File: src/rtl/pattern_gate_gen.sv
// -----------------------------------------------------------------------------
// pattern_gate_gen
//
// Clocked, restartable multi-channel toggle pattern source with registered
// gate reductions. Each channel toggles every period_i cycles while a run is
// active; a run ends after run_len cycles (or on abort, or never if
// run_len == 0). OR, NOR and XOR reductions of the channel outputs are
// registered one cycle behind ch_out.
//
// Parameters:
//   CH     number of channels
//   CNT_W  width of each half-period field / channel counter
//   RUN_W  width of the run-length counter
//
// Ports:
//   clk      rising-edge clock
//   rst_n    asynchronous active-low reset
//   start    single-cycle start request, accepted only in IDLE
//   abort    stop the run immediately (wins over start in IDLE)
//   period   packed half-periods, channel i at [i*CNT_W +: CNT_W]
//   run_len  run length in cycles, 0 = free-run until abort
//   ch_out   channel outputs
//   or_out   registered OR of ch_out
//   nor_out  registered NOR of ch_out
//   xor_out  registered XOR (parity) of ch_out
//   busy     high while in RUN
//   done     one-cycle pulse in DONE
// -----------------------------------------------------------------------------
module pattern_gate_gen #(
  parameter int CH    = 4,
  parameter int CNT_W = 8,
  parameter int RUN_W = 16
) (
  input  logic                  clk,
  input  logic                  rst_n,
  input  logic                  start,
  input  logic                  abort,
  input  logic [CH*CNT_W-1:0]   period,
  input  logic [RUN_W-1:0]      run_len,
  output logic [CH-1:0]         ch_out,
  output logic                  or_out,
  output logic                  nor_out,
  output logic                  xor_out,
  output logic                  busy,
  output logic                  done
);

  typedef enum logic [1:0] {
    ST_IDLE = 2'd0,
    ST_RUN  = 2'd1,
    ST_DONE = 2'd2
  } state_e;

  localparam logic [CNT_W-1:0] CNT_ONE = CNT_W'(1);
  localparam logic [RUN_W-1:0] RUN_ONE = RUN_W'(1);

  state_e                     state_q, state_d;
  logic [CH-1:0]              ch_q, ch_d;
  logic [CH-1:0][CNT_W-1:0]   per_q, per_d;
  logic [CH-1:0][CNT_W-1:0]   cnt_q, cnt_d;
  logic [RUN_W-1:0]           run_q, run_d;
  logic                       or_q, nor_q, xor_q;

  // ---------------------------------------------------------------------------
  // Next-state logic
  // ---------------------------------------------------------------------------
  always_comb begin
    // NOTE: every signal gets a default before the case so no path leaves
    // one unassigned, which would otherwise infer a latch.
    state_d = state_q;
    ch_d    = ch_q;
    per_d   = per_q;
    cnt_d   = cnt_q;
    run_d   = run_q;

    unique case (state_q)
      ST_IDLE: begin
        ch_d = '0;
        // abort in the same cycle as start cancels the request
        if (start && !abort) begin
          state_d = ST_RUN;
          per_d   = period;
          cnt_d   = period;
          run_d   = run_len;
        end
      end

      ST_RUN: begin
        if (abort) begin
          // abort overrides both channel toggles and the run-end transition
          state_d = ST_IDLE;
          ch_d    = '0;
        end else begin
          for (int i = 0; i < CH; i++) begin
            if (per_q[i] == '0) begin
              ch_d[i] = 1'b0;
            end else if (cnt_q[i] == CNT_ONE) begin
              // reload at 1 so the counter never passes through 0
              ch_d[i]  = ~ch_q[i];
              cnt_d[i] = per_q[i];
            end else begin
              cnt_d[i] = cnt_q[i] - CNT_ONE;
            end
          end
          // run counter of 0 means free-run: left untouched
          if (run_q != '0) begin
            run_d = run_q - RUN_ONE;
            if (run_q == RUN_ONE) begin
              state_d = ST_DONE;
            end
          end
        end
      end

      ST_DONE: begin
        state_d = ST_IDLE;
        ch_d    = '0;
      end

      default: begin
        state_d = ST_IDLE;
        ch_d    = '0;
      end
    endcase
  end

  // ---------------------------------------------------------------------------
  // State registers
  // ---------------------------------------------------------------------------
  // NOTE: sequential state uses non-blocking assignments so every register
  // samples pre-edge values regardless of statement order.
  always_ff @(posedge clk or negedge rst_n) begin
    if (!rst_n) begin
      state_q <= ST_IDLE;
      ch_q    <= '0;
      // NOTE: the latched periods and counters are a handful of flops, not a
      // RAM, so they are reset to give a fully defined post-reset state.
      per_q   <= '0;
      cnt_q   <= '0;
      run_q   <= '0;
    end else begin
      state_q <= state_d;
      ch_q    <= ch_d;
      per_q   <= per_d;
      cnt_q   <= cnt_d;
      run_q   <= run_d;
    end
  end

  // Gate reductions of the registered channel value: one cycle behind ch_out.
  always_ff @(posedge clk or negedge rst_n) begin
    if (!rst_n) begin
      or_q  <= 1'b0;
      nor_q <= 1'b1;
      xor_q <= 1'b0;
    end else begin
      or_q  <= |ch_q;
      nor_q <= ~|ch_q;
      xor_q <= ^ch_q;
    end
  end

  assign ch_out  = ch_q;
  assign or_out  = or_q;
  assign nor_out = nor_q;
  assign xor_out = xor_q;
  assign busy    = (state_q == ST_RUN);
  assign done    = (state_q == ST_DONE);

endmodule
File: config.mk
export PLATFORM = asap7
export DESIGN_NAME = pattern_gate_gen
export DESIGN_NICKNAME = d
export VERILOG_FILES = /design/src/rtl/pattern_gate_gen.sv
export SDC_FILE = /design/constraint.sdc
export NUM_CORES = 1
export LEC_CHECK = 0
export BUFFER_PORTS_ARGS = -buffer_cell BUFx2_ASAP7_75t_R
export CAP_MARGIN = 10
export CORE_AREA = 2 2 15.1 15.3
export CORNER = BC
export CTS_BUF_LIST = BUFx16f_ASAP7_75t_R
export CTS_CLUSTER_SIZE = 40
export DETAILED_ROUTE_END_ITERATION = 10
export DIE_AREA = 0 0 17.1 17.3
export PLACE_DENSITY = 0.77
export SLEW_MARGIN = 20
export SYNTH_ARGS = -nofsm -noshare
export SYNTH_HDL_FRONTEND = slang
export SYNTH_SLANG_ARGS = --single-unit
File: constraint.sdc
# times in ps, capacitances in fF
create_clock -name clk -period 210 [get_ports clk]
set_input_delay 10.5 -clock clk [delete_from_list [all_inputs] [get_ports clk]]
set_output_delay 10.5 -clock clk [all_outputs]
set_load 2 [all_outputs]
==> results of run 1 <==
[area by class of cell]
class,instances,area (µm²),share of cell area
Tie cell,89,3.89,0.0390
Clock inverter,7,0.627,0.00628
Sequential cell,89,33.7,0.338
Tap cell,96,2.80,0.0280
Timing Repair Buffer,176,13.9,0.139
Inverter,63,2.76,0.0276
Clock buffer,9,2.89,0.0289
Multi-Input combinational cell,374,39.2,0.393
[per-layer routing]
layer | up-vias | track usage | share of wire
M2 | 3633 | 0.172 | 0.37
M6 | 0 | 0 | 0
M5 | 0 | 0.0203 | 0.028
M4 | 42 | 0.0175 | 0.11
M3 | 479 | 0.149 | 0.50
M7 | - | 0 | 0
M1 | 2408 | - | -
[through the flow]
stage,instance area (µm²),cells,worst slack [ps]
global placement,91.0,815,15.0
detailed placement,91.0,815,10.9
finish,99.8,903,3.25
floorplan,82.9,651,9.89
CTS,99.7,902,4.66
global route,99.8,903,2.84
[final timing paths]
path	from	end	slack (ps)	cells past startpoint
max	state_q[1]	cnt_q[19]	3	5
min	period[21]	per_q[21]	2	3
max reg2reg	state_q[1]	cnt_q[19]	3	5
min reg2reg	run_q[11]	run_q[11]	43	1
max in group asynchronous	rst_n	per_q[18]	151	5
min in group asynchronous	rst_n	nor_out	7	4
[worst reg2reg max path: stages (launching register included)]
cell and delay, ps:
DFFASRHQNx1 59, OA211x2 45, BUFx3 21, OA21x2 27, NAND2x1 17, AO32x1 21
[cells by family after synthesis]
logic type / count (synthesis)
AOI/OAI and AO/OA: 209
and+or+nand+nor: 151
buffers and inverters: 99
DFF: 89
xor gates and xnor gates: 14
other: 1
[sequential cells by signal (all words and copies together) (netlist names)]
register,flops
ch_out,4
cnt_q,32
nor_out,1
or_out,1
per_q,32
run_q,16
state_q,2
xor_out,1
[layout by cell type, fill, tap and decap left out, drive strengths merged, types with 18 or more instances in the layout]
| master | instances |
|---|---|
| AND3 | 35 |
| AO32 | 20 |
| OA211 | 19 |
| NOR2 | 32 |
| DFFASRHQN | 89 |
| BUF | 185 |
| INV | 70 |
| OAI21 | 18 |
| TIEHI | 89 |
| NAND2 | 27 |
| AOI21 | 18 |
| AO21 | 90 |
[power by group through the flow]
stage,logic (mW),clock network (mW),registers (mW)
2_1_floorplan,0.840,0,1.10
3_3_place_gp,1.03,0,1.10
3_5_place_dp,1.05,0,1.11
4_1_cts,1.08,0.705,1.10
5_1_grt,1.13,0.724,1.11
6_report,1.09,0.703,1.10
[what timing repair did]
action,CTS,global route
gates resized for setup,0,1
hold buffers,71,1
endpoints found under the hold margin,78,1
setup endpoints to repair,0,1
==> impl_metrics.yaml, run 1 <==
critical_path:
  critPathBufInv: 1
  cp-start-kind: "flop"
  cp_cell_sequence: "OA211x2 -> BUFx3 -> OA21x2 -> NAND2x1 -> AO32x1"
  critical_path_peak_fanout: 11
  crit_slowest_cell: "DFFASRHQNx1"
  critical_path_class: "reg -> reg"
  end_kind: "flop"
  slowest_delay_ps: 59
  critical_path_required_ps: 232
  cp_top_family: "compound AO/OA/AOI/OAI gates"
  worstPathArrival_ps: 229
grt:
  grt_pass1_wl_um: 2940
  grt_pass1_vias: 6011
  grt_usage: 0.0740
  grt_max_degree: 36
  grt-ovfl-total: 0
placement:
  gp_congestion: 0.596
  dp_hpwl_um: 1360
  numPortBuffers: 60
logic_synthesis:
  synth_comb_area_leader: "compound AO/OA/AOI/OAI gates"
  synth_fa_ha_area_frac: 0
  synth_top_area_cell: "DFFASRHQNx1"
  yosys_warnings: 1
  ys_seq_area_frac: 0.427
  synthTopCellsByCount: "AO21x1, DFFASRHQNx1, INVx1"
  synth_area_leaders: "DFFASRHQNx1, AO21x1, AND3x1, NOR2x1, INVx1"
  async_flop_share: 1.00
  postSynthAreaPerCell_um2: 0.140
  synth_compound_area_frac: 0.283
  synth_cell_type_count: 36
  synthFlopType: "DFFASRHQNx1"
  synth_top_cell_area_share: 0.427
  synth_seq_cells: 89
  synth-simple-area-share: 0.184
  syn_inst: 563
  yosysMostFrequentCell: "AO21x1"
  synthXorXnorAreaFrac: 0.0284
  syn-cell-area_um2: 79.0
clock_tree:
  cts_root_buf: "BUFx16f"
  max-clock-path-buffers: 2
  cts_tree: "built"
  cts_made_buffers: 9
  clk_latency_ps: 39
  clock-sinks: 89
  h-tree-depth: 3
  clkTransAtPathRegs_ps: 10
  post-cts-setup-buffers: 0
routing:
  first_pass_iters: 4
  vias: 6562
  wl_m3_um: 909
  drt-m2-wl_um: 669
  wire_per_inst_um: 2.02
  wl_m4_um: 198
  drc: 0
  wirelength_um: 1830
  ant_nets: 0
  dr.first_iter.drc_count: 240
  post_drt_via_cell_ratio: 7.27
die:
  die_x_um: 17.1
  fp.dieArea_um2: 296
  rows: 48
  die_y_um: 17.3
  coreArea_um2: 169
  io_pins: 61
  start_util: 0.469
cells_and_area:
  num_antenna_cells: 0
  final_util: 0.592
  drive_gt1_frac: 0.328
  nNetsFinal: 854
  fillers: 832
  areaGrowthSynthToFinish_pct: 26.3
sta:
  fin_hold_ws_ps: 1.51
  hold_viol_final: 0
  tightest_slew_ps: 71.4
  finalClockSkew_ps: 4.23
  rsz0062_at_grt: "no"
  fmax_mhz: 4840
  finalCritPeriodShare: 0.985
  slew_violations: 0
  slew_headroom: 0.777
  finalSetupViolCount: 0
  finalCriticalPeriod_ps: 207
  setup_tns_ps: 0
power:
  sequentialPowerShare: 0.380
  leakage_nw: 48.0
  p_switching_mw: 1.06
  combPwrFrac: 0.376
  powerDensity_mw_per_mm2: 29000
  p_total_mw: 2.89
  p_int_mw: 1.83
  clkPwrFrac: 0.243
  vdd_drop_max_mv: 8.84
  switching_share: 0.365
worst_hold_path:
  hold_class: "in -> reg"
job:
  maxCapViolCount: 0
outcome:
  status: "complete, no violations"
No activity file was read; power rests on OpenSTA's default activity.
==> run 2, diff against run 1 <==
==> config.mk (replaced) <==
export PLATFORM = asap7
export DESIGN_NAME = pattern_gate_gen
export DESIGN_NICKNAME = d
export VERILOG_FILES = /design/src/rtl/pattern_gate_gen.sv
export SDC_FILE = /design/constraint.sdc
export NUM_CORES = 1
export LEC_CHECK = 0
export ABC_AREA = 1
export BUFFER_PORTS_ARGS = -buffer_cell BUFx2_ASAP7_75t_R
export CAP_MARGIN = 10
export CORE_AREA = 2 2 16.1 16.3
export CORNER = BC
export CTS_BUF_LIST = BUFx16f_ASAP7_75t_R
export CTS_CLUSTER_SIZE = 40
export DETAILED_ROUTE_END_ITERATION = 10
export DIE_AREA = 0 0 18.1 18.3
export PLACE_DENSITY = 0.77
export SLEW_MARGIN = 40
export SYNTH_ARGS = -nofsm -noshare
export SYNTH_HDL_FRONTEND = slang
export SYNTH_SLANG_ARGS = --single-unit
==> run 2 against run 1 <==
First-iteration DRC count decreased by 55%. Sequential cell count unchanged. Die area is 12% higher. Clock skew down 1.1 ps. Maximum frequency grew 1.9%. Count of clock-buffer cells in the layout stayed put. Via count up 3.2%. Routed wire length rose by 3.1%. Power decreased by 0.62%. Critical endpoint is now run_q[4].
==> impl_metrics.yaml, run 2 <==
die:
  fp.dieArea_um2: 331
  start_util: 0.466
  io_pins: 61
  coreArea_um2: 197
  die_x_um: 18.1
  die_y_um: 18.3
  rows: 52
placement:
  placed_cell_area_um2: 106
  dp_cells: 975
  gp_congestion: 0.559
  pre_cts_slack_ps: 7.13
  numPortBuffers: 60
  dp_hpwl_um: 1420
clock_tree:
  cts_made_buffers: 9
  h-tree-depth: 3
  clkTransAtPathRegs_ps: 10
  max-clock-path-buffers: 2
  cts_root_buf: "BUFx16f"
  cts_tree: "built"
  clk_latency_ps: 38
  clock-sinks: 89
power:
  vdd_drop_max_mv: 8.87
  powerDensity_mw_per_mm2: 25100
  leakage_nw: 58.3
  p_total_mw: 2.87
sta:
  finalClockSkew_ps: 3.17
  fmax_mhz: 4930
  setup_ws_ps: 7.17
  slew_headroom: 0.768
  hold_viol_final: 0
  finalCritPeriodShare: 0.966
  fin_hold_ws_ps: 1.14
  slew_violations: 0
  finalCriticalPeriod_ps: 203
  finalSetupViolCount: 0
  rsz0062_at_grt: "no"
  setup_tns_ps: 0
  tightest_slew_ps: 74.3
critical_path:
  crit_slowest_cell: "DFFASRHQNx1"
  cp_top_family: "simple AND/OR/NAND/NOR gates"
  cp_cell_sequence: "NAND2x2 -> NOR2x2 -> NAND2x2 -> NOR2x1 -> AOI21x1 -> BUFx6f -> NOR2x1 -> AOI21x1"
  slowest_delay_ps: 49
  critPathBufInv: 1
  cp-start-kind: "flop"
  worstPathArrival_ps: 225
  critical_path_peak_fanout: 14
  r2r_setup_slack_ps: 7
  critical_path_class: "reg -> reg"
  end_kind: "flop"
  critical_path_required_ps: 232
logic_synthesis:
  ys_seq_area_frac: 0.367
  syn_inst: 708
  synth_top_cell_area_share: 0.367
  synthFlopType: "DFFASRHQNx1"
  synth_top_area_cell: "DFFASRHQNx1"
  yosys_warnings: 1
  async_flop_share: 1.00
  yosysMostFrequentCell: "NAND2x1"
  synth_seq_cells: 89
  syn-cell-area_um2: 91.9
  synthTopCellsByCount: "NAND2x1, OAI21x1, DFFASRHQNx1, NOR2x1, INVx1"
  synth_area_leaders: "DFFASRHQNx1, OAI21x1, NAND2x1, NOR2x1, AO21x1"
  synth_cell_type_count: 31
  postSynthAreaPerCell_um2: 0.130
routing:
  dr.first_iter.drc_count: 109
  post_drt_via_cell_ratio: 6.37
  drc: 0
  wirelength_um: 1890
  ant_nets: 0
  wire_per_inst_um: 1.77
  vias: 6769
  first_pass_iters: 4
worst_hold_path:
  hold_class: "in -> reg"
cells_and_area:
  final_common_cell: "BUFx2"
  num_antenna_cells: 0
  top_regs: "cnt_q x32, per_q x32, run_q x16"
  fin_area_um2: 115
  fin_cells: 1062
  nNetsFinal: 1005
  final_util: 0.582
  drive_gt1_frac: 0.283
  final_cell_mix: "BUFx2, NAND2x1, OAI21x1"
  areaGrowthSynthToFinish_pct: 24.7
grt:
  grt_pass1_wl_um: 3100
  grt_usage: 0.0706
  grt_max_degree: 50
  grt_pass1_vias: 6473
  grt-ovfl-total: 0
outcome:
  status: "complete, no violations"
job:
  maxCapViolCount: 0
==> run 2: changes by cell type after synthesis, moves of 12 or more <==
cell	delta
INVx1	+18
AND2x2	+12
AO21x1	-27
AND3x1	-25
OAI21x1	+82
NAND2x1	+86
NOR2x1	+57
AO32x1	-20
NAND3x1	+20
==> run 2: logic make-up (layout without fill, tap and decap cells) <==
logic type / Yosys count / in the layout / synth area share
flops: 89 / 89 / 0.367
buf+inv: 111 / 273 / 0.0644
xor+xnor: 18 / 18 / 0.0314
compound gates: 203 / 203 / 0.239
simple gates: 286 / 286 / 0.298
other cells: 1 / 89 / 0.000476
==> run 2: worst reg2reg max path: stages, from the launching register on <==
cell and delay (ps):
DFFASRHQNx1 49, NAND2x2 19, NOR2x2 21, NAND2x2 23
NOR2x1 15, AOI21x1 14, BUFx6f 21, NOR2x1 16
AOI21x1 10
==> run 2: final cells by class <==
cell class,instances,area (µm²)
clock inverter,7,0.758
multi-input combinational,507,52.5
tap,104,3.03
tie,89,3.89
fill,1022,82.5
clock buffer,9,2.89
timing repair buffer,172,14.0
sequential,89,33.7
inverter,85,3.85
==> run 2: what timing repair did <==
item,CTS,global route
setup buffers,0,2
setup endpoints to repair,0,16
hold buffers,69,0
resized for setup,0,2
hold endpoints to repair,75,0
==> run 2: final timing paths <==
kind	startpoint	end	depth (start not counted)
hold / removal	run_len[14]	run_q[14]	4
min in group asynchronous	rst_n	nor_out	4
setup / recovery	run_q[0]	run_q[4]	8
setup reg to reg	run_q[0]	run_q[4]	8
hold reg to reg	cnt_q[6]	cnt_q[6]	3
max in group asynchronous	rst_n	per_q[23]	5
==> run 2: per-layer routing <==
| layer | vias up | global-route usage | wire (µm) |
|---|---|---|---|
| M5 | 0 | 0.0205 | 55 |
| M6 | 0 | 0 | 0 |
| M1 | 2688 | - | - |
| M3 | 323 | 0.138 | 922 |
| M7 | - | 0 | 0 |
| M4 | 41 | 0.0208 | 179 |
| M2 | 3717 | 0.166 | 728 |
==> run 2: where the power goes <==
group          internal [mW]  leakage, nW  switching, mW
Sequential             0.759         10.2          0.169
Combinational          0.539         44.8          0.710
Clock                  0.406         3.32          0.289
==> run 3, diff against run 2 <==
--- a/config.mk
+++ b/config.mk
@@ -8,12 +8,12 @@
 export ABC_AREA = 1
 export BUFFER_PORTS_ARGS = -buffer_cell BUFx2_ASAP7_75t_R
 export CAP_MARGIN = 10
-export CORE_AREA = 2 2 16.1 16.3
+export CORE_AREA = 1 1 15.1 15.3
 export CORNER = BC
 export CTS_BUF_LIST = BUFx16f_ASAP7_75t_R
 export CTS_CLUSTER_SIZE = 40
 export DETAILED_ROUTE_END_ITERATION = 10
-export DIE_AREA = 0 0 18.1 18.3
+export DIE_AREA = 0 0 16.1 16.3
 export PLACE_DENSITY = 0.77
 export SLEW_MARGIN = 40
 export SYNTH_ARGS = -nofsm -noshare
==> run 3 against run 2 <==
Clock power fell by 0.9%. Sequential cell count is the same. Non-clock buffer count rose by 7. Cell count rose by 0.56%. Clock skew up 0.77 ps. Global-route usage rose by 1.7 points. Register-to-register slack hardly changed. Critical endpoint is now cnt_q[30].
==> impl_metrics.yaml, run 3 (synthesis gave the netlist of run 2 again) <==
routing:
  dr.first_iter.drc_count: 106
  vias: 6775
  first_pass_iters: 4
  ant_nets: 0
  drc: 0
  wire_per_inst_um: 1.68
  post_drt_via_cell_ratio: 6.34
  wirelength_um: 1800
die:
  rows: 52
  die_x_um: 16.1
  die_y_um: 16.3
  io_pins: 61
  start_util: 0.466
  coreArea_um2: 197
  fp.dieArea_um2: 262
critical_path:
  critPathBufInv: 2
  crit_slowest_cell: "OA211x2"
  cp_cell_sequence: "INVx2 -> NOR2x2 -> BUFx8 -> OA211x2 -> OAI21x1"
  end_kind: "flop"
  slowest_delay_ps: 50
  cp_top_family: "compound AO/OA/AOI/OAI gates"
  startpoint: "state_q[1]"
  r2r_setup_slack_ps: 6
  critical_path_peak_fanout: 54
  r2r_start: "state_q[1]"
  critical_path_class: "reg -> reg"
  cp-start-kind: "flop"
  worstPathArrival_ps: 227
  critical_path_required_ps: 233
power:
  sequentialPowerShare: 0.324
  combPwrFrac: 0.435
  clkPwrFrac: 0.241
  switching_share: 0.405
  powerDensity_mw_per_mm2: 24900
  p_int_mw: 1.70
  p_switching_mw: 1.16
  vdd_drop_max_mv: 7.51
  leakage_nw: 59.2
sta:
  hold_viol_final: 0
  tightest_slew_ps: 88.7
  setup_ws_ps: 6.18
  rsz0062_at_grt: "no"
  finalClockSkew_ps: 3.94
  finalCriticalPeriod_ps: 204
  setup_tns_ps: 0
  slew_violations: 0
  finalSetupViolCount: 0
  slew_headroom: 0.723
  fmax_mhz: 4910
  finalCritPeriodShare: 0.971
worst_hold_path:
  hold_class: "in -> reg"
  hp-start: "period[29]"
clock_tree:
  cts_root_buf: "BUFx16f"
  clkTransAtPathRegs_ps: 10
  h-tree-depth: 3
  max-clock-path-buffers: 2
  cts_made_buffers: 9
  clk_latency_ps: 39
  clock-sinks: 89
  cts_tree: "built"
placement:
  pre_cts_slack_ps: -1.08
  placed_cell_area_um2: 105
  numPortBuffers: 60
  gp_congestion: 0.550
  dp_hpwl_um: 1320
  dp_cells: 972
cells_and_area:
  final_common_cell: "BUFx2"
  fillers: 1048
  drive_gt1_frac: 0.287
  fin_area_um2: 115
  regArea_um2: 33.7
  nNetsFinal: 1012
  fin_cells: 1068
  final_cell_mix: "BUFx2, NAND2x1, OAI21x1"
  multiInputGateArea_um2: 52.6
  num_antenna_cells: 0
  areaGrowthSynthToFinish_pct: 25.0
  top_regs: "cnt_q x32, per_q x32, run_q x16"
grt:
  grt-ovfl-total: 0
  grt_pass1_vias: 6511
  grt_usage: 0.0879
  grt_max_degree: 55
  grt_pass1_wl_um: 3040
outcome:
  status: "complete, no violations"
job:
  maxCapViolCount: 0
==> run 3: cell count changes in the layout (fill, tap and decap cells not counted), sizes merged <==
cell     change
BUF          +7
CKINVDC      -1
==> run 3: power by group through the flow <==
stage	Clock [mW]	Combinational, mW	Sequential [mW]
after floorplan	0	1.01	0.937
final	0.690	1.25	0.929
after global routing	0.714	1.31	0.939
after CTS	0.694	1.23	0.930
after detailed placement	0	1.20	0.938
after global placement	0	1.19	0.937
==> run 3: timing repair <==
| action | in CTS | in global routing |
|---|---|---|
| pin swaps | 0 | 3 |
| endpoints found under the hold margin | 83 | 2 |
| setup buffers | 0 | 11 |
| setup endpoints to repair | 6 | 27 |
| gates resized for setup | 1 | 2 |
| hold buffers | 68 | 2 |
| gates cloned | 0 | 0 |
==> run 3: layer usage <==
| layer | GRT usage | vias up | routed length [µm] |
|---|---|---|---|
| M1 | - | 2700 | - |
| M2 | 0.210 | 3749 | 712 |
| M3 | 0.178 | 286 | 900 |
| M4 | 0.0200 | 40 | 143 |
| M5 | 0.0197 | 0 | 41 |
| M6 | 0 | 0 | 0 |
| M7 | 0 | - | 0 |
==> run 3: worst register-to-register path: stages (launching register included) <==
cell and delay (ps):
DFFASRHQNx1 50, INVx2 12, NOR2x2 12, BUFx8 35
OA211x2 70, OAI21x1 10
==> run 3: path summary, 6_finish.rpt <==
check	endpoint	cells past startpoint
max	cnt_q[30]	5
min	cnt_q[29]	4
max reg2reg	cnt_q[30]	5
min reg2reg	cnt_q[4]	3
max in group asynchronous	nor_out	5
min in group asynchronous	per_q[8]	4
==> run 3: area by class of cell <==
| cell class | count | share of cell area |
|---|---|---|
| Tie cell | 89 | 0.0339 |
| Clock buffer | 9 | 0.0251 |
| Sequential cell | 89 | 0.294 |
| Timing Repair Buffer | 179 | 0.126 |
| Multi-Input combinational cell | 507 | 0.458 |
| Inverter | 85 | 0.0334 |
| Clock inverter | 6 | 0.00444 |
| Tap cell | 104 | 0.0264 |
==> run 3: metrics by stage <==
stage          power (mW)   util  hold slack, ps
2_1_floorplan        1.95      -           -15.3
3_3_place_gp         2.13  0.533            26.3
3_5_place_dp         2.14  0.533            26.3
4_1_cts              2.86  0.576         0.00931
5_1_grt              2.96  0.583           0.384
6_report             2.87  0.583            1.39
